### config.mk
export PLATFORM = ihp-sg13g2
export DESIGN_NAME = cmp_unit_arbiter_flat
export DESIGN_NICKNAME = d
export VERILOG_FILES = /design/src/rtl/cmp_unit_arbiter_if.sv /design/src/rtl/cmp_unit_arbiter.sv /design/src/flat_wrapper.sv
export SDC_FILE = /design/constraint.sdc
export NUM_CORES = 1
export LEC_CHECK = 0
export BUFFER_PORTS_ARGS = -buffer_cell sg13g2_buf_2
export CAP_MARGIN = 0
export CORE_ASPECT_RATIO = 0.9
export CORE_MARGIN = 24
export CORE_UTILIZATION = 50
export CTS_CLUSTER_SIZE = 4
export DETAILED_ROUTE_END_ITERATION = 7
export PLACE_DENSITY_LB_ADDON = 0.25
export SYNTH_ARGS = -nofsm -noshare
export SYNTH_HDL_FRONTEND = slang
export SYNTH_SLANG_ARGS = --single-unit
export TNS_END_PERCENT = 10
### constraint.sdc
create_clock -name clk -period 2.8 [get_ports clk]
set_input_delay 0.84 -clock clk [delete_from_list [all_inputs] [get_ports clk]]
set_output_delay 0.84 -clock clk [all_outputs]
set_load 0.1 [all_outputs]
### src/rtl/cmp_unit_arbiter_if.sv
// Signal bundle between the issue side, the shared subtractor and the arbiter:
// two request channels, the subtractor operand/result port and the response channel.
interface cmp_unit_arbiter_if #(
   parameter int WIDTH = 32
);
   logic             req0_valid;
   logic             req0_ready;
   logic             req0_op;
   logic [WIDTH-1:0] req0_a;
   logic [WIDTH-1:0] req0_b;
   logic             req1_valid;
   logic             req1_ready;
   logic             req1_op;
   logic [WIDTH-1:0] req1_a;
   logic [WIDTH-1:0] req1_b;
   logic [WIDTH-1:0] sub_a;
   logic [WIDTH-1:0] sub_b;
   logic [WIDTH-1:0] sub_res;
   logic             sub_ovf;
   logic             rsp_valid;
   logic             rsp_ready;
   logic             rsp_id;
   logic [WIDTH-1:0] rsp_data;
   logic             rsp_zero;

   // Master is the surrounding system: requesters, subtract datapath and response consumer.
   modport master (
      output req0_valid, req0_op, req0_a, req0_b,
      output req1_valid, req1_op, req1_a, req1_b,
      output sub_res, sub_ovf, rsp_ready,
      input  req0_ready, req1_ready, sub_a, sub_b,
      input  rsp_valid, rsp_id, rsp_data, rsp_zero
   );

   modport slave (
      input  req0_valid, req0_op, req0_a, req0_b,
      input  req1_valid, req1_op, req1_a, req1_b,
      input  sub_res, sub_ovf, rsp_ready,
      output req0_ready, req1_ready, sub_a, sub_b,
      output rsp_valid, rsp_id, rsp_data, rsp_zero
   );
endinterface

### src/rtl/cmp_unit_arbiter.sv
// Round-robin sequencer sharing one subtractor between two requesters; it issues
// SUB/SLT ops, waits SUB_LAT cycles for the difference and returns a tagged response.
module cmp_unit_arbiter #(
   parameter int WIDTH       = 32,
   parameter int SUB_LAT     = 1,
   parameter int SLT_OVF_FIX = 0
) (
   input logic              clk,
   input logic              rst_n,
   cmp_unit_arbiter_if.slave bus
);
   localparam int               CNT_W    = (SUB_LAT > 1) ? $clog2(SUB_LAT) : 1;
   localparam logic [CNT_W-1:0] CNT_INIT = CNT_W'(SUB_LAT - 1);

   typedef enum logic [1:0] {
      IDLE,
      EXEC,
      RESP
   } stateT;

   stateT            state;
   stateT            stateNext;
   logic             preferOne;
   logic             opReg;
   logic             idReg;
   logic [WIDTH-1:0] aReg;
   logic [WIDTH-1:0] bReg;
   logic [CNT_W-1:0] latCnt;
   logic [WIDTH-1:0] rspDataReg;
   logic             rspZeroReg;
   logic             grant0;
   logic             grant1;
   logic             accept;
   logic             sltBit;

   // Grant only in IDLE: a lone requester wins, a tie goes to the preferred one.
   always_comb begin
      grant0 = 1'b0;
      grant1 = 1'b0;
      if (state == IDLE) begin
         if (bus.req0_valid && (!bus.req1_valid || !preferOne)) begin
            grant0 = 1'b1;
         end else if (bus.req1_valid) begin
            grant1 = 1'b1;
         end
      end
   end

   assign accept = grant0 | grant1;

   always_comb begin
      stateNext = state;
      case (state)
         IDLE:    if (accept) stateNext = EXEC;
         EXEC:    if (latCnt == '0) stateNext = RESP;
         RESP:    if (bus.rsp_ready) stateNext = IDLE;
         default: stateNext = IDLE;
      endcase
   end

   always_ff @(posedge clk or negedge rst_n) begin
      if (!rst_n) begin
         state <= IDLE;
      end else begin
         state <= stateNext;
      end
   end

   // The overflow-corrected rule gives the true signed a<b even when a-b wraps.
   assign sltBit = (SLT_OVF_FIX != 0) ? (bus.sub_res[WIDTH-1] ^ bus.sub_ovf)
                                      : bus.sub_res[WIDTH-1];

   always_ff @(posedge clk or negedge rst_n) begin
      if (!rst_n) begin
         preferOne  <= 1'b0;
         opReg      <= 1'b0;
         idReg      <= 1'b0;
         aReg       <= '0;
         bReg       <= '0;
         latCnt     <= '0;
         rspDataReg <= '0;
         rspZeroReg <= 1'b0;
      end else begin
         case (state)
            IDLE: begin
               if (accept) begin
                  opReg  <= grant0 ? bus.req0_op : bus.req1_op;
                  aReg   <= grant0 ? bus.req0_a  : bus.req1_a;
                  bReg   <= grant0 ? bus.req0_b  : bus.req1_b;
                  idReg  <= grant1;
                  latCnt <= CNT_INIT;
               end
            end
            EXEC: begin
               if (latCnt != '0) begin
                  latCnt <= latCnt - CNT_W'(1);
               end else begin
                  rspDataReg <= opReg ? {{(WIDTH-1){1'b0}}, sltBit} : bus.sub_res;
                  rspZeroReg <= (bus.sub_res == '0);
               end
            end
            RESP: begin
               if (bus.rsp_ready) begin
                  preferOne <= ~idReg;
               end
            end
            default: ;
         endcase
      end
   end

   // Ready is masked by reset so every output reads 0 while rst_n is low.
   assign bus.req0_ready = grant0 & rst_n;
   assign bus.req1_ready = grant1 & rst_n;
   assign bus.sub_a      = aReg;
   assign bus.sub_b      = bReg;
   assign bus.rsp_valid  = (state == RESP);
   assign bus.rsp_id     = idReg;
   assign bus.rsp_data   = rspDataReg;
   assign bus.rsp_zero   = rspZeroReg;
endmodule
### src/flat_wrapper.sv
// flat-port wrapper written by rule: the top's interface ports become plain ports
module cmp_unit_arbiter_flat 
#(
   parameter int WIDTH       = 32,
   parameter int SUB_LAT     = 1,
   parameter int SLT_OVF_FIX = 0
)
  (clk, rst_n, bus_req0_valid, bus_req0_op, bus_req0_a, bus_req0_b, bus_req1_valid, bus_req1_op, bus_req1_a, bus_req1_b, bus_sub_res, bus_sub_ovf, bus_rsp_ready, bus_req0_ready, bus_req1_ready, bus_sub_a, bus_sub_b, bus_rsp_valid, bus_rsp_id, bus_rsp_data, bus_rsp_zero);
  cmp_unit_arbiter_if #(.WIDTH(WIDTH)) bus_i ();
  input logic clk;
  input logic rst_n;
  input wire logic [$bits(bus_i.req0_valid)-1:0] bus_req0_valid;
  input wire logic [$bits(bus_i.req0_op)-1:0] bus_req0_op;
  input wire logic [$bits(bus_i.req0_a)-1:0] bus_req0_a;
  input wire logic [$bits(bus_i.req0_b)-1:0] bus_req0_b;
  input wire logic [$bits(bus_i.req1_valid)-1:0] bus_req1_valid;
  input wire logic [$bits(bus_i.req1_op)-1:0] bus_req1_op;
  input wire logic [$bits(bus_i.req1_a)-1:0] bus_req1_a;
  input wire logic [$bits(bus_i.req1_b)-1:0] bus_req1_b;
  input wire logic [$bits(bus_i.sub_res)-1:0] bus_sub_res;
  input wire logic [$bits(bus_i.sub_ovf)-1:0] bus_sub_ovf;
  input wire logic [$bits(bus_i.rsp_ready)-1:0] bus_rsp_ready;
  output wire logic [$bits(bus_i.req0_ready)-1:0] bus_req0_ready;
  output wire logic [$bits(bus_i.req1_ready)-1:0] bus_req1_ready;
  output wire logic [$bits(bus_i.sub_a)-1:0] bus_sub_a;
  output wire logic [$bits(bus_i.sub_b)-1:0] bus_sub_b;
  output wire logic [$bits(bus_i.rsp_valid)-1:0] bus_rsp_valid;
  output wire logic [$bits(bus_i.rsp_id)-1:0] bus_rsp_id;
  output wire logic [$bits(bus_i.rsp_data)-1:0] bus_rsp_data;
  output wire logic [$bits(bus_i.rsp_zero)-1:0] bus_rsp_zero;
  assign bus_i.req0_valid = bus_req0_valid;
  assign bus_i.req0_op = bus_req0_op;
  assign bus_i.req0_a = bus_req0_a;
  assign bus_i.req0_b = bus_req0_b;
  assign bus_i.req1_valid = bus_req1_valid;
  assign bus_i.req1_op = bus_req1_op;
  assign bus_i.req1_a = bus_req1_a;
  assign bus_i.req1_b = bus_req1_b;
  assign bus_i.sub_res = bus_sub_res;
  assign bus_i.sub_ovf = bus_sub_ovf;
  assign bus_i.rsp_ready = bus_rsp_ready;
  assign bus_req0_ready = bus_i.req0_ready;
  assign bus_req1_ready = bus_i.req1_ready;
  assign bus_sub_a = bus_i.sub_a;
  assign bus_sub_b = bus_i.sub_b;
  assign bus_rsp_valid = bus_i.rsp_valid;
  assign bus_rsp_id = bus_i.rsp_id;
  assign bus_rsp_data = bus_i.rsp_data;
  assign bus_rsp_zero = bus_i.rsp_zero;
  cmp_unit_arbiter #(.WIDTH(WIDTH), .SUB_LAT(SUB_LAT), .SLT_OVF_FIX(SLT_OVF_FIX)) u_core (.clk(clk), .rst_n(rst_n), .bus(bus_i));
endmodule
==> metrics, run 1 <==
most frequent cells in the layout 265 x buf_2, 102 x dfrbpq_1, 99 x o21ai_1; Final period util around four fifths; crit path launch type input port; final core occ 69.8%; leading cell type in the layout, fill and taps excluded buf_2; Worst-Skew Late Latency 330 ps; die height 171 µm; Synth top area share 59.9%; main flop type after synthesis dfrbpq_1; post-CTS setup buffers 0; Flop pwr share between 40% and 50%; Crit Path Class input port to output pin; PwrDens 696 mW/mm²; Net Sw Power 0.00359 W; standard-cell rows 31; max layer used Metal4; Seq/Total Area, Yosys 59.9%; Buffers & Inverters on Critical Path 2; xor/xnor share of the synthesized area 0%; root buf cell buf_4; fmax 0.448 GHz; nets@finish 936; crit-path leading delay family simple AND/OR/NAND/NOR gates; WP data arrival 1390 ps; Comb power frac 49.5%; Worst setup EP type output pin; Syn Nets between 600 and 700; Routability Congestion 0.612; switch share 46.4%; CTS tree done; number of max-fanout violations in the final report 1; status finished with violations; Routed WL 22800 µm; area growth from synthesis to layout 33.2%; Hold Path Class register to register; violated checks max-fanout violations; Cell Area, Synth 0.00834 mm²; Tmin final 2230 ps; synthesized instance count between 400 and 500; initial DRC count 198; first-pass GRT wire length 32600 µm; remaining global-route overflow 0; post-detail-place hpwl 19500 µm; WL/cell around 29 µm; CTS Sinks roughly 100; maximum vdd drop 7.67 mV; CTS Buffer Depth 2; Metal2 WL 11600 µm; Max-Cap Viols 0; post-route DRC violation count 0; post-CTS sizing 0; Slew headroom between 80 and 90%; slowest CP cell and3_1; initial antenna violation count 0; flops & latches, synth 102; TritonCTS Buffers 17; gr usage total 9.42%; DR vias/cell 5.52; combinational family with the most area after synthesis compound AO/OA/AOI/OAI gates; Clock power frac 10.3%; Fill cells 772; Metal4 WL 608 µm; Worst Skew 3.58 ps; CP Cell Sequence buf_2 -> nand2_1 -> and3_1 -> and2_1 -> buf_16; Worst Path Required roughly 2000 ps; largest net degree at the start of global routing 17; Max FO, Critical Path 5; Compound-Gate Fraction of Synth Area 19.6%; Setup violations, final 0; core area 0.0159 mm²; vias in the first global route about 4500; Synth Warn # 1; Final Hold Fails 0; Port Buffers roughly 270; final slew viol count 0; simple-gate share of the synthesized area 9.00%; ANT cells 0; Syn Area/Cell approximately 18 µm²; leakage 377 nW; multiplexer share of the synthesized area 0%; DIE WIDTH 184 µm; TAP cells 0; RSZ-0062 raised after global routing false; Design Power 0.00773 W; die area between 0.03 and 0.04 mm²; slowest cell delay on critical path 180 ps; cell-internal power 0.00414 W; Slew @ Worst Pin roughly 260 ps; DR WL Metal3 10600 µm; CTS H-tree lvls 4; initial core utilization 52.4%; First-pass DRT Iterations 4; Ports 269; final setup TNS 0 ps; largest cells by area after synthesis dfrbpq_1 60%, o21ai_1 11%, a22oi_1 8.5%, inv_1 4.3%, nand2_1 3.6%; dominant cell type by area after synthesis dfrbpq_1; layout cell share with drive strength beyond 1 36.7%; Post-CTS Hold Buffers 0; post-route ant nets 0; synth unique cells 20; vias around 4300; clock slew at reported path FFs 40 ps
-- metrics by stage --
stage | cell area [µm²] | setup WS, ps | hold slack, ps | cells
2_1_floorplan | 8340 | 374 | 270 | 457
4_1_cts | 11100 | 550 | 287 | 776
5_1_grt | 11100 | 529 | 298 | 776
3_3_place_gp | 10700 | 561 | 271 | 749
6_report | 11100 | 567 | 285 | 776
3_5_place_dp | 10700 | 553 | 276 | 749
-- sequential cells by signal, summed over array words and instances (netlist names) --
signal	count
u_core.bus.rsp_id	1
u_core.bus.sub_a	32
u_core.bus.sub_b	32
u_core.opReg	1
u_core.bus.rsp_data	32
u_core.preferOne	1
u_core.bus.rsp_zero	1
u_core.state	2
-- path summary, 6_finish.rpt --
check,from,endpoint,slack (ps),depth (start not counted)
worst max register to register,u_core.state[0],u_core.bus.sub_a[11],1300,8
worst min register to register,u_core.bus.rsp_data[6],u_core.bus.rsp_data[6],290,2
max in group asynchronous,rst_n,u_core.bus.sub_a[24],1120,5
worst max-delay path,bus_req1_valid,bus_req0_ready,570,5
min in group asynchronous,rst_n,u_core.bus.sub_b[19],900,2
worst min-delay path,u_core.bus.rsp_data[6],u_core.bus.rsp_data[6],290,2
-- area by class of cell --
cell class | instances | area, µm² | share of cell area, %
flip-flops and latches | 102 | 5000 | 44.9
repair buffers | 326 | 2920 | 26.3
multi-input cells | 255 | 2390 | 21.5
clock buffers | 17 | 392 | 3.53
inverters | 66 | 359 | 3.23
clock inverters | 10 | 54.4 | 0.490
-- cell families (layout without fill, tap and decap cells) --
kind of cell / after synthesis / in the layout
flip-flops: 102 / 102
AND/OR/NAND/NOR: 88 / 88
buffers and inverters: 100 / 419
AO/OA/AOI/OAI: 167 / 167
-- layer usage --
metal   GRT usage (%)  up-vias
Metal2           23.1     1927
Metal3           15.5       85
Metal5              0        -
Metal1              -     2268
Metal4              0        0
-- worst reg2reg max path, delay by kind of cell, from the launching register on --
| family | cells | stage delay [ps] |
|---|---|---|
| and+or+nand+nor | 2 | 290 |
| AOI/OAI and AO/OA | 2 | 170 |
| DFF | 1 | 190 |
| buffers and inverters | 4 | 720 |
-- cells in the mapped netlist, types with 4 or more instances --
cell type	instances
inv_1	66
nand2b_1	29
o21ai_1	99
buf_1	9
dfrbpq_1	102
a22oi_1	65
buf_2	9
nand2_1	41
buf_8	7
buf_4	4
nor4_1	8
buf_16	5
-- power by group through the flow --
stage	Clock (W)	Combinational (W)	Sequential [W]
after floorplan	0	0.000993	0.00522
after global placement	0	0.00380	0.00311
after detailed placement	0	0.00385	0.00313
after CTS	0.000813	0.00385	0.00311
after global routing	0.000865	0.00404	0.00315
final	0.000796	0.00383	0.00311
Power figures use the tool's default switching activity.
==> run 2, diff against run 1 <==
Settings changed: CORE_UTILIZATION 50 to 42.
Clock period 2.8 ns to 1.8 ns, I/O delays scaled along.
==> run 2 against run 1 <==
  * The flow still finishes with violations (max-fanout violations)
  * Die area grew 14%
  * Setup slack lost 350 ps
  * Worst hold slack lost 3.6 ps
  * Power grew 66%
  * Non-clock buffer count grew 4
  * Sequential power grew 56%
  * Cell count grew 0.52%
  * Combinational power grew 57%
  * Design area grew 3.7%
  * Sequential cell count is the same
  * Global-route usage shrank 0.83 points
  * Critical endpoint is now bus_req1_ready
  * Largest cell class unchanged
  * Largest power group unchanged
==> metrics, run 2 (synthesis results as in run 1) <==
CTS H-tree lvls 4 (unchanged); vias in the first global route 4727 (+5.0%); critical path capture point bus_req1_ready; most crowded layer after global routing Metal2; clock slew at reported path FFs 30 ps (about the same); Slew headroom 90.6% (+1.0 points); leakage 553 nW (+47%); core area 0.0191 mm² (+20%); post-route DRC violation count 0 (unchanged); die area 0.0357 mm² (+14%); crit path launch type input port; First-pass DRT Iterations 4 (unchanged); internal reg-to-reg setup slack 500 ps (-800 ps); maximum vdd drop 19.1 mV (+150%); CTS Sinks 102 (unchanged); post-CTS setup buffers 0 (unchanged); Routability Congestion 0.619 (+1.1%); Fill cells 1016 (+32%); CP Launch Point bus_req0_valid; Port Buffers 267 (unchanged); most frequent cells in the layout 268 x buf_2, 102 x dfrbpq_1, 99 x o21ai_1; Max-Cap Viols 0 (unchanged); Final Hold Fails 0 (unchanged); Worst Path Required 1260 ps (-700 ps); cell-internal power 0.00714 W (+72%); switch share 44.5% (-1.9 points); Flop pwr share 37.8% (-2.4 points); Crit Path Class input port to output pin; initial antenna violation count 0 (unchanged); first-pass GRT wire length 34100 µm (+4.8%); Hold Path Class register to register; gr usage total 8.60% (-0.83 points); Setup violations, final 0 (unchanged); final slew viol count 0 (unchanged); Post-CTS Hold Buffers 0 (unchanged); WP data arrival 1040 ps (-350 ps); standard-cell rows 34 (+9.7%); DIE WIDTH 197 µm (+6.7%); slowest cell delay on critical path 160 ps (-20 ps); violated checks max-fanout violations; cell area after layout 0.0115 mm² (+3.7%); Worst R2R Path Depth 7 (-1); PwrDens 1120 mW/mm² (+60%); Final period util 87.9%; Clock power frac 15.6% (+5.3 points); DR vias/cell 5.45 (-1.2%); FF-to-FF End u_core.bus.sub_b[0]; global routing Metal4 resource utilization 0% (unchanged); Metal2 Use GR 19.2% (-3.8 points); slowest CP cell and3_1; Net Sw Power 0.00573 W (+59%); Worst path depth 5 (unchanged); Worst Skew 7.18 ps (+3.60 ps); crit-path leading delay family simple AND/OR/NAND/NOR gates; RSZ-0062 raised after global routing false; CTS Buffer Depth 2 (unchanged); CTS tree done; Routed WL 23500 µm (+3.2%); Slew @ Worst Pin 237 ps (-25.4 ps); post-detail-place hpwl 20000 µm (+2.6%); initial DRC count 182 (-8.1%); nets@finish 940 (+0.43%); fmax 0.632 GHz; initial core utilization 43.8% (-8.6 points); area growth from synthesis to layout 38.1%; leading cell type in the layout, fill and taps excluded buf_2; Metal3 Use GR 15.5% (about the same); CP Cell Sequence buf_2 -> nand2b_1 -> and3_1 -> and2_2 -> buf_16; TritonCTS Buffers 17 (unchanged); Design Power 0.0129 W (+66%); final core occ 60.5% (-9.4 points); Tmin final around 1600 ps; die height 182 µm (+6.5%); Register Area 0.00500 mm² (unchanged); placed cell area 0.0107 mm² (+0.48%); TAP cells 0 (unchanged); largest net degree at the start of global routing 17 (unchanged); Multi-input gate area 0.00239 mm² (about the same); hold depth 2 (unchanged); Worst setup EP type output pin; Worst-Skew Late Latency 290 ps (-40 ps); root buf cell buf_8; number of max-fanout violations in the final report 1 (unchanged); Buffers & Inverters on Critical Path 2 (unchanged); Ports 269 (unchanged); post-CTS sizing 0 (unchanged); Max FO, Critical Path 4 (-1); WL/cell 30.1 µm (+2.7%); vias 4251 (-0.68%); remaining global-route overflow 0 (unchanged); status finished with violations; layout cell share with drive strength beyond 1 37.3% (+0.58 points); post-route ant nets 0 (unchanged); ANT cells 0 (unchanged); Comb power frac 46.6% (-2.9 points); R2R Path Start u_core.state[0]
[run 2: changes by cell type in the layout (fill, tap and decap cells not counted), sizes merged]
cell | previous run | this run
buf | 343 | 347
[run 2: how the worst min path moves through the flow]
| stage | start | to | slack [ps] |
|---|---|---|---|
| after floorplan | u_core.preferOne | u_core.preferOne | 270 |
| after global placement | u_core.bus.rsp_data[7] | u_core.bus.rsp_data[7] | 270 |
| after detailed placement | u_core.bus.rsp_data[8] | u_core.bus.rsp_data[8] | 280 |
| after CTS | u_core.bus.rsp_data[8] | u_core.bus.rsp_data[8] | 280 |
| after global routing | u_core.bus.rsp_id | u_core.preferOne | 290 |
| final | u_core.bus.rsp_data[8] | u_core.bus.rsp_data[8] | 280 |
[run 2: final cells by class]
| cell class | instances | area share (%) |
|---|---|---|
| clock buffer | 17 | 6.50 |
| inverter | 66 | 3.12 |
| clock inverter | 10 | 0.472 |
| sequential | 102 | 43.4 |
| multi-input combinational | 255 | 20.8 |
| timing repair buffer | 330 | 25.8 |
[run 2: routing by layer]
metal / up-vias / routed length, µm
Metal1: 2278 / -
Metal2: 1942 / 11600
Metal3: 31 / 11800
Metal4: 0 / 123
Metal5: - / 0
[run 2: worst register-to-register path, delay by kind of cell, from the launching register on]
| kind | cells | stage delay [ps] |
|---|---|---|
| buffers and inverters | 3 | 540 |
| and+or+nand+nor | 2 | 250 |
| AOI/OAI and AO/OA | 2 | 200 |
| DFF | 1 | 190 |
[run 2: through the flow]
stage	TNS (ps)	hold WS, ps	setup WS [ps]	cells
after floorplan	-17.7	270	-17.7	457
after global placement	0	270	196	753
final	0	281	219	780
after CTS	0	284	204	780
after detailed placement	0	276	147	753
after global routing	0	290	174	780
[run 2: power by group through the flow]
stage,clock network [W],logic (W),registers [W]
after floorplan,0,0.00155,0.00811
after global placement,0,0.00596,0.00486
after detailed placement,0,0.00604,0.00488
after CTS,0.00205,0.00603,0.00487
after global routing,0.00213,0.00632,0.00494
final,0.00201,0.00600,0.00486
==> run 3, diff against run 2 <==
Settings changed: CORE_MARGIN 24 to 20.
==> run 3 against run 2 <==
  * The run still ends with max-fanout violations unresolved
  * Maximum frequency decreased by 2.4%
  * Design area down 0.13%
  * Power is 0.24% lower
  * Sequential power is essentially flat
  * Clock-buffer cell count unchanged
  * Die area decreased by 8.3%
  * Register-to-register slack got worse by 30 ps
  * Sequential cell count stayed put
  * Largest power group unchanged
==> metrics, run 3 (synthesis results as in run 1) <==
status finished with violations; violated checks max-fanout violations; layout cell share with drive strength beyond 1 37.2% (-0.080 points); cell area after layout 0.0115 mm² (-0.13%); CTS tree done; Worst Path Required 1260 ps (about the same); R2R Path Start u_core.state[0]; Worst-Skew Late Latency 290 ps (about the same); die area 0.0328 mm² (-8.3%); core area 0.0191 mm² (unchanged); Slew headroom 90.6% (about the same); vias 4196 (-1.3%); Routed WL 21800 µm (-7.0%); Tmin final 1620 ps (+39.6 ps); Worst setup EP type output pin; Routability Congestion 0.621 (+0.34%); root buf cell buf_8; DR vias/cell 5.39 (-1.2%); most frequent cells in the layout 268 x buf_2, 102 x dfrbpq_1, 99 x o21ai_1; RSZ-0062 raised after global routing false; post-route DRC violation count 0 (unchanged); post-CTS sizing 0 (unchanged); initial DRC count 209 (+15%); remaining global-route overflow 0 (unchanged); CTS Sinks 102 (unchanged); Design Power 0.0128 W (-0.24%); CTS Buffer Depth 2 (unchanged); Layout Cells excl Fill 779 (-0.13%); slowest cell delay on critical path 180 ps (+20 ps); number of max-fanout violations in the final report 1 (unchanged); clock slew at reported path FFs 30 ps (about the same); largest net degree at the start of global routing 17 (unchanged); ANT cells 0 (unchanged); die height 174 µm (-4.4%); leakage 557 nW (+0.66%); hold depth 2 (unchanged); First-pass DRT Iterations 4 (unchanged); Max FO, Critical Path 5 (+1); area growth from synthesis to layout 37.9%; Max-Cap Viols 0 (unchanged); Worst R2R Path Depth 7 (unchanged); DIE WIDTH 189 µm (-4.1%); gr usage total 8.73% (+0.13 points); TritonCTS Buffers 17 (unchanged); final slew viol count 0 (unchanged); dpl cells 752 (-0.13%); post-route ant nets 0 (unchanged); initial core utilization 43.8% (unchanged); TAP cells 0 (unchanged); post-CTS setup buffers 0 (unchanged); Min-Delay Startpoint u_core.bus.rsp_data[3]; CP Cell Sequence buf_2 -> nand2b_1 -> and3_1 -> and2_2 -> buf_16; Post-CTS Hold Buffers 0 (unchanged); initial antenna violation count 0 (unchanged); maximum vdd drop 12.6 mV (-34%); Crit Path Class input port to output pin; Hold Path Class register to register; post-detail-place hpwl 18500 µm (-7.4%); CTS H-tree lvls 4 (unchanged); Port Buffers 267 (unchanged); placed cell area 0.0107 mm² (-0.14%); WL/cell 28.0 µm (-6.8%); leading cell type in the layout, fill and taps excluded buf_2; Setup violations, final 0 (unchanged); Slew @ Worst Pin 235 ps (-1.37 ps); standard-cell rows 34 (unchanged); Final Hold Fails 0 (unchanged); crit path launch type input port; nets@finish 939 (-0.11%); slowest CP cell and3_1; first-pass GRT wire length 32300 µm (-5.2%); FF-to-FF End u_core.bus.sub_a[0]; Hold EP u_core.bus.rsp_data[3]; PwrDens 1110 mW/mm² (-0.11%); Ports 269 (unchanged); internal reg-to-reg setup slack 470 ps (-30 ps); Worst Skew 4.68 ps (-2.50 ps); fmax 0.617 GHz (-2.4%); vias in the first global route 4582 (-3.1%); WP data arrival 1080 ps (+40 ps); Final period util 90.1% (+2.2 points)
## run 3: cell types whose count changed in the layout (fill, tap and decap cells not counted), sizes merged
| cell | change |
|---|---|
| buf | -1 |
## run 3: worst max-delay path by stage
| stage | startpoint | endpoint | slack, ps | cells after the start |
|---|---|---|---|---|
| finish | bus_req0_valid | bus_req1_ready | 180 | 5 |
| global route | bus_req0_valid | bus_req1_ready | 130 | 5 |
| CTS | bus_req0_valid | bus_req1_ready | 160 | 5 |
| detailed placement | bus_req0_valid | u_core.bus.sub_a[30] | 110 | 8 |
| global placement | bus_req0_valid | u_core.bus.sub_a[28] | 180 | 8 |
| floorplan | bus_req1_valid | bus_req0_ready | -20 | 6 |
## run 3: cell type report
| cell class | count | area [µm²] |
|---|---|---|
| Fill cell | 1002 | 7550 |
| Timing Repair Buffer | 329 | 2960 |
| Clock inverter | 10 | 54.4 |
| Inverter | 66 | 359 |
| Multi-Input combinational cell | 255 | 2390 |
| Clock buffer | 17 | 749 |
| Sequential cell | 102 | 5000 |
## run 3: per-layer routing
layer   vias to the layer above  share of wire, %  wire [µm]  global-route usage, %
Metal1                     2279                 -          -                      -
Metal2                     1892                50      11000                   20.1
Metal3                       25                49      10600                   15.3
Metal4                        0              0.83        182                      0
Metal5                        -                 0          0                      0
## run 3: per-stage QoR
step                utilization (%)  setup TNS (ps)  setup WS, ps  hold slack (ps)
CTS                            60.4               0           158              284
detailed placement             56.2               0           109              275
floorplan                         -           -17.7         -17.7              270
global route                   60.4               0           131              306
finish                         60.4               0           179              283
global placement               56.2               0           176              272
## run 3: worst max-delay path, delay by kind of cell
family | cells | cell delay (ps)
AND/OR/NAND/NOR | 3 | 370
buffers and inverters | 2 | 160
## run 3: report_power, final
part,internal (W),switching [W]
combinational,0.00126,0.00470
clock,0.00135,0.000671
sequential,0.00452,0.000329
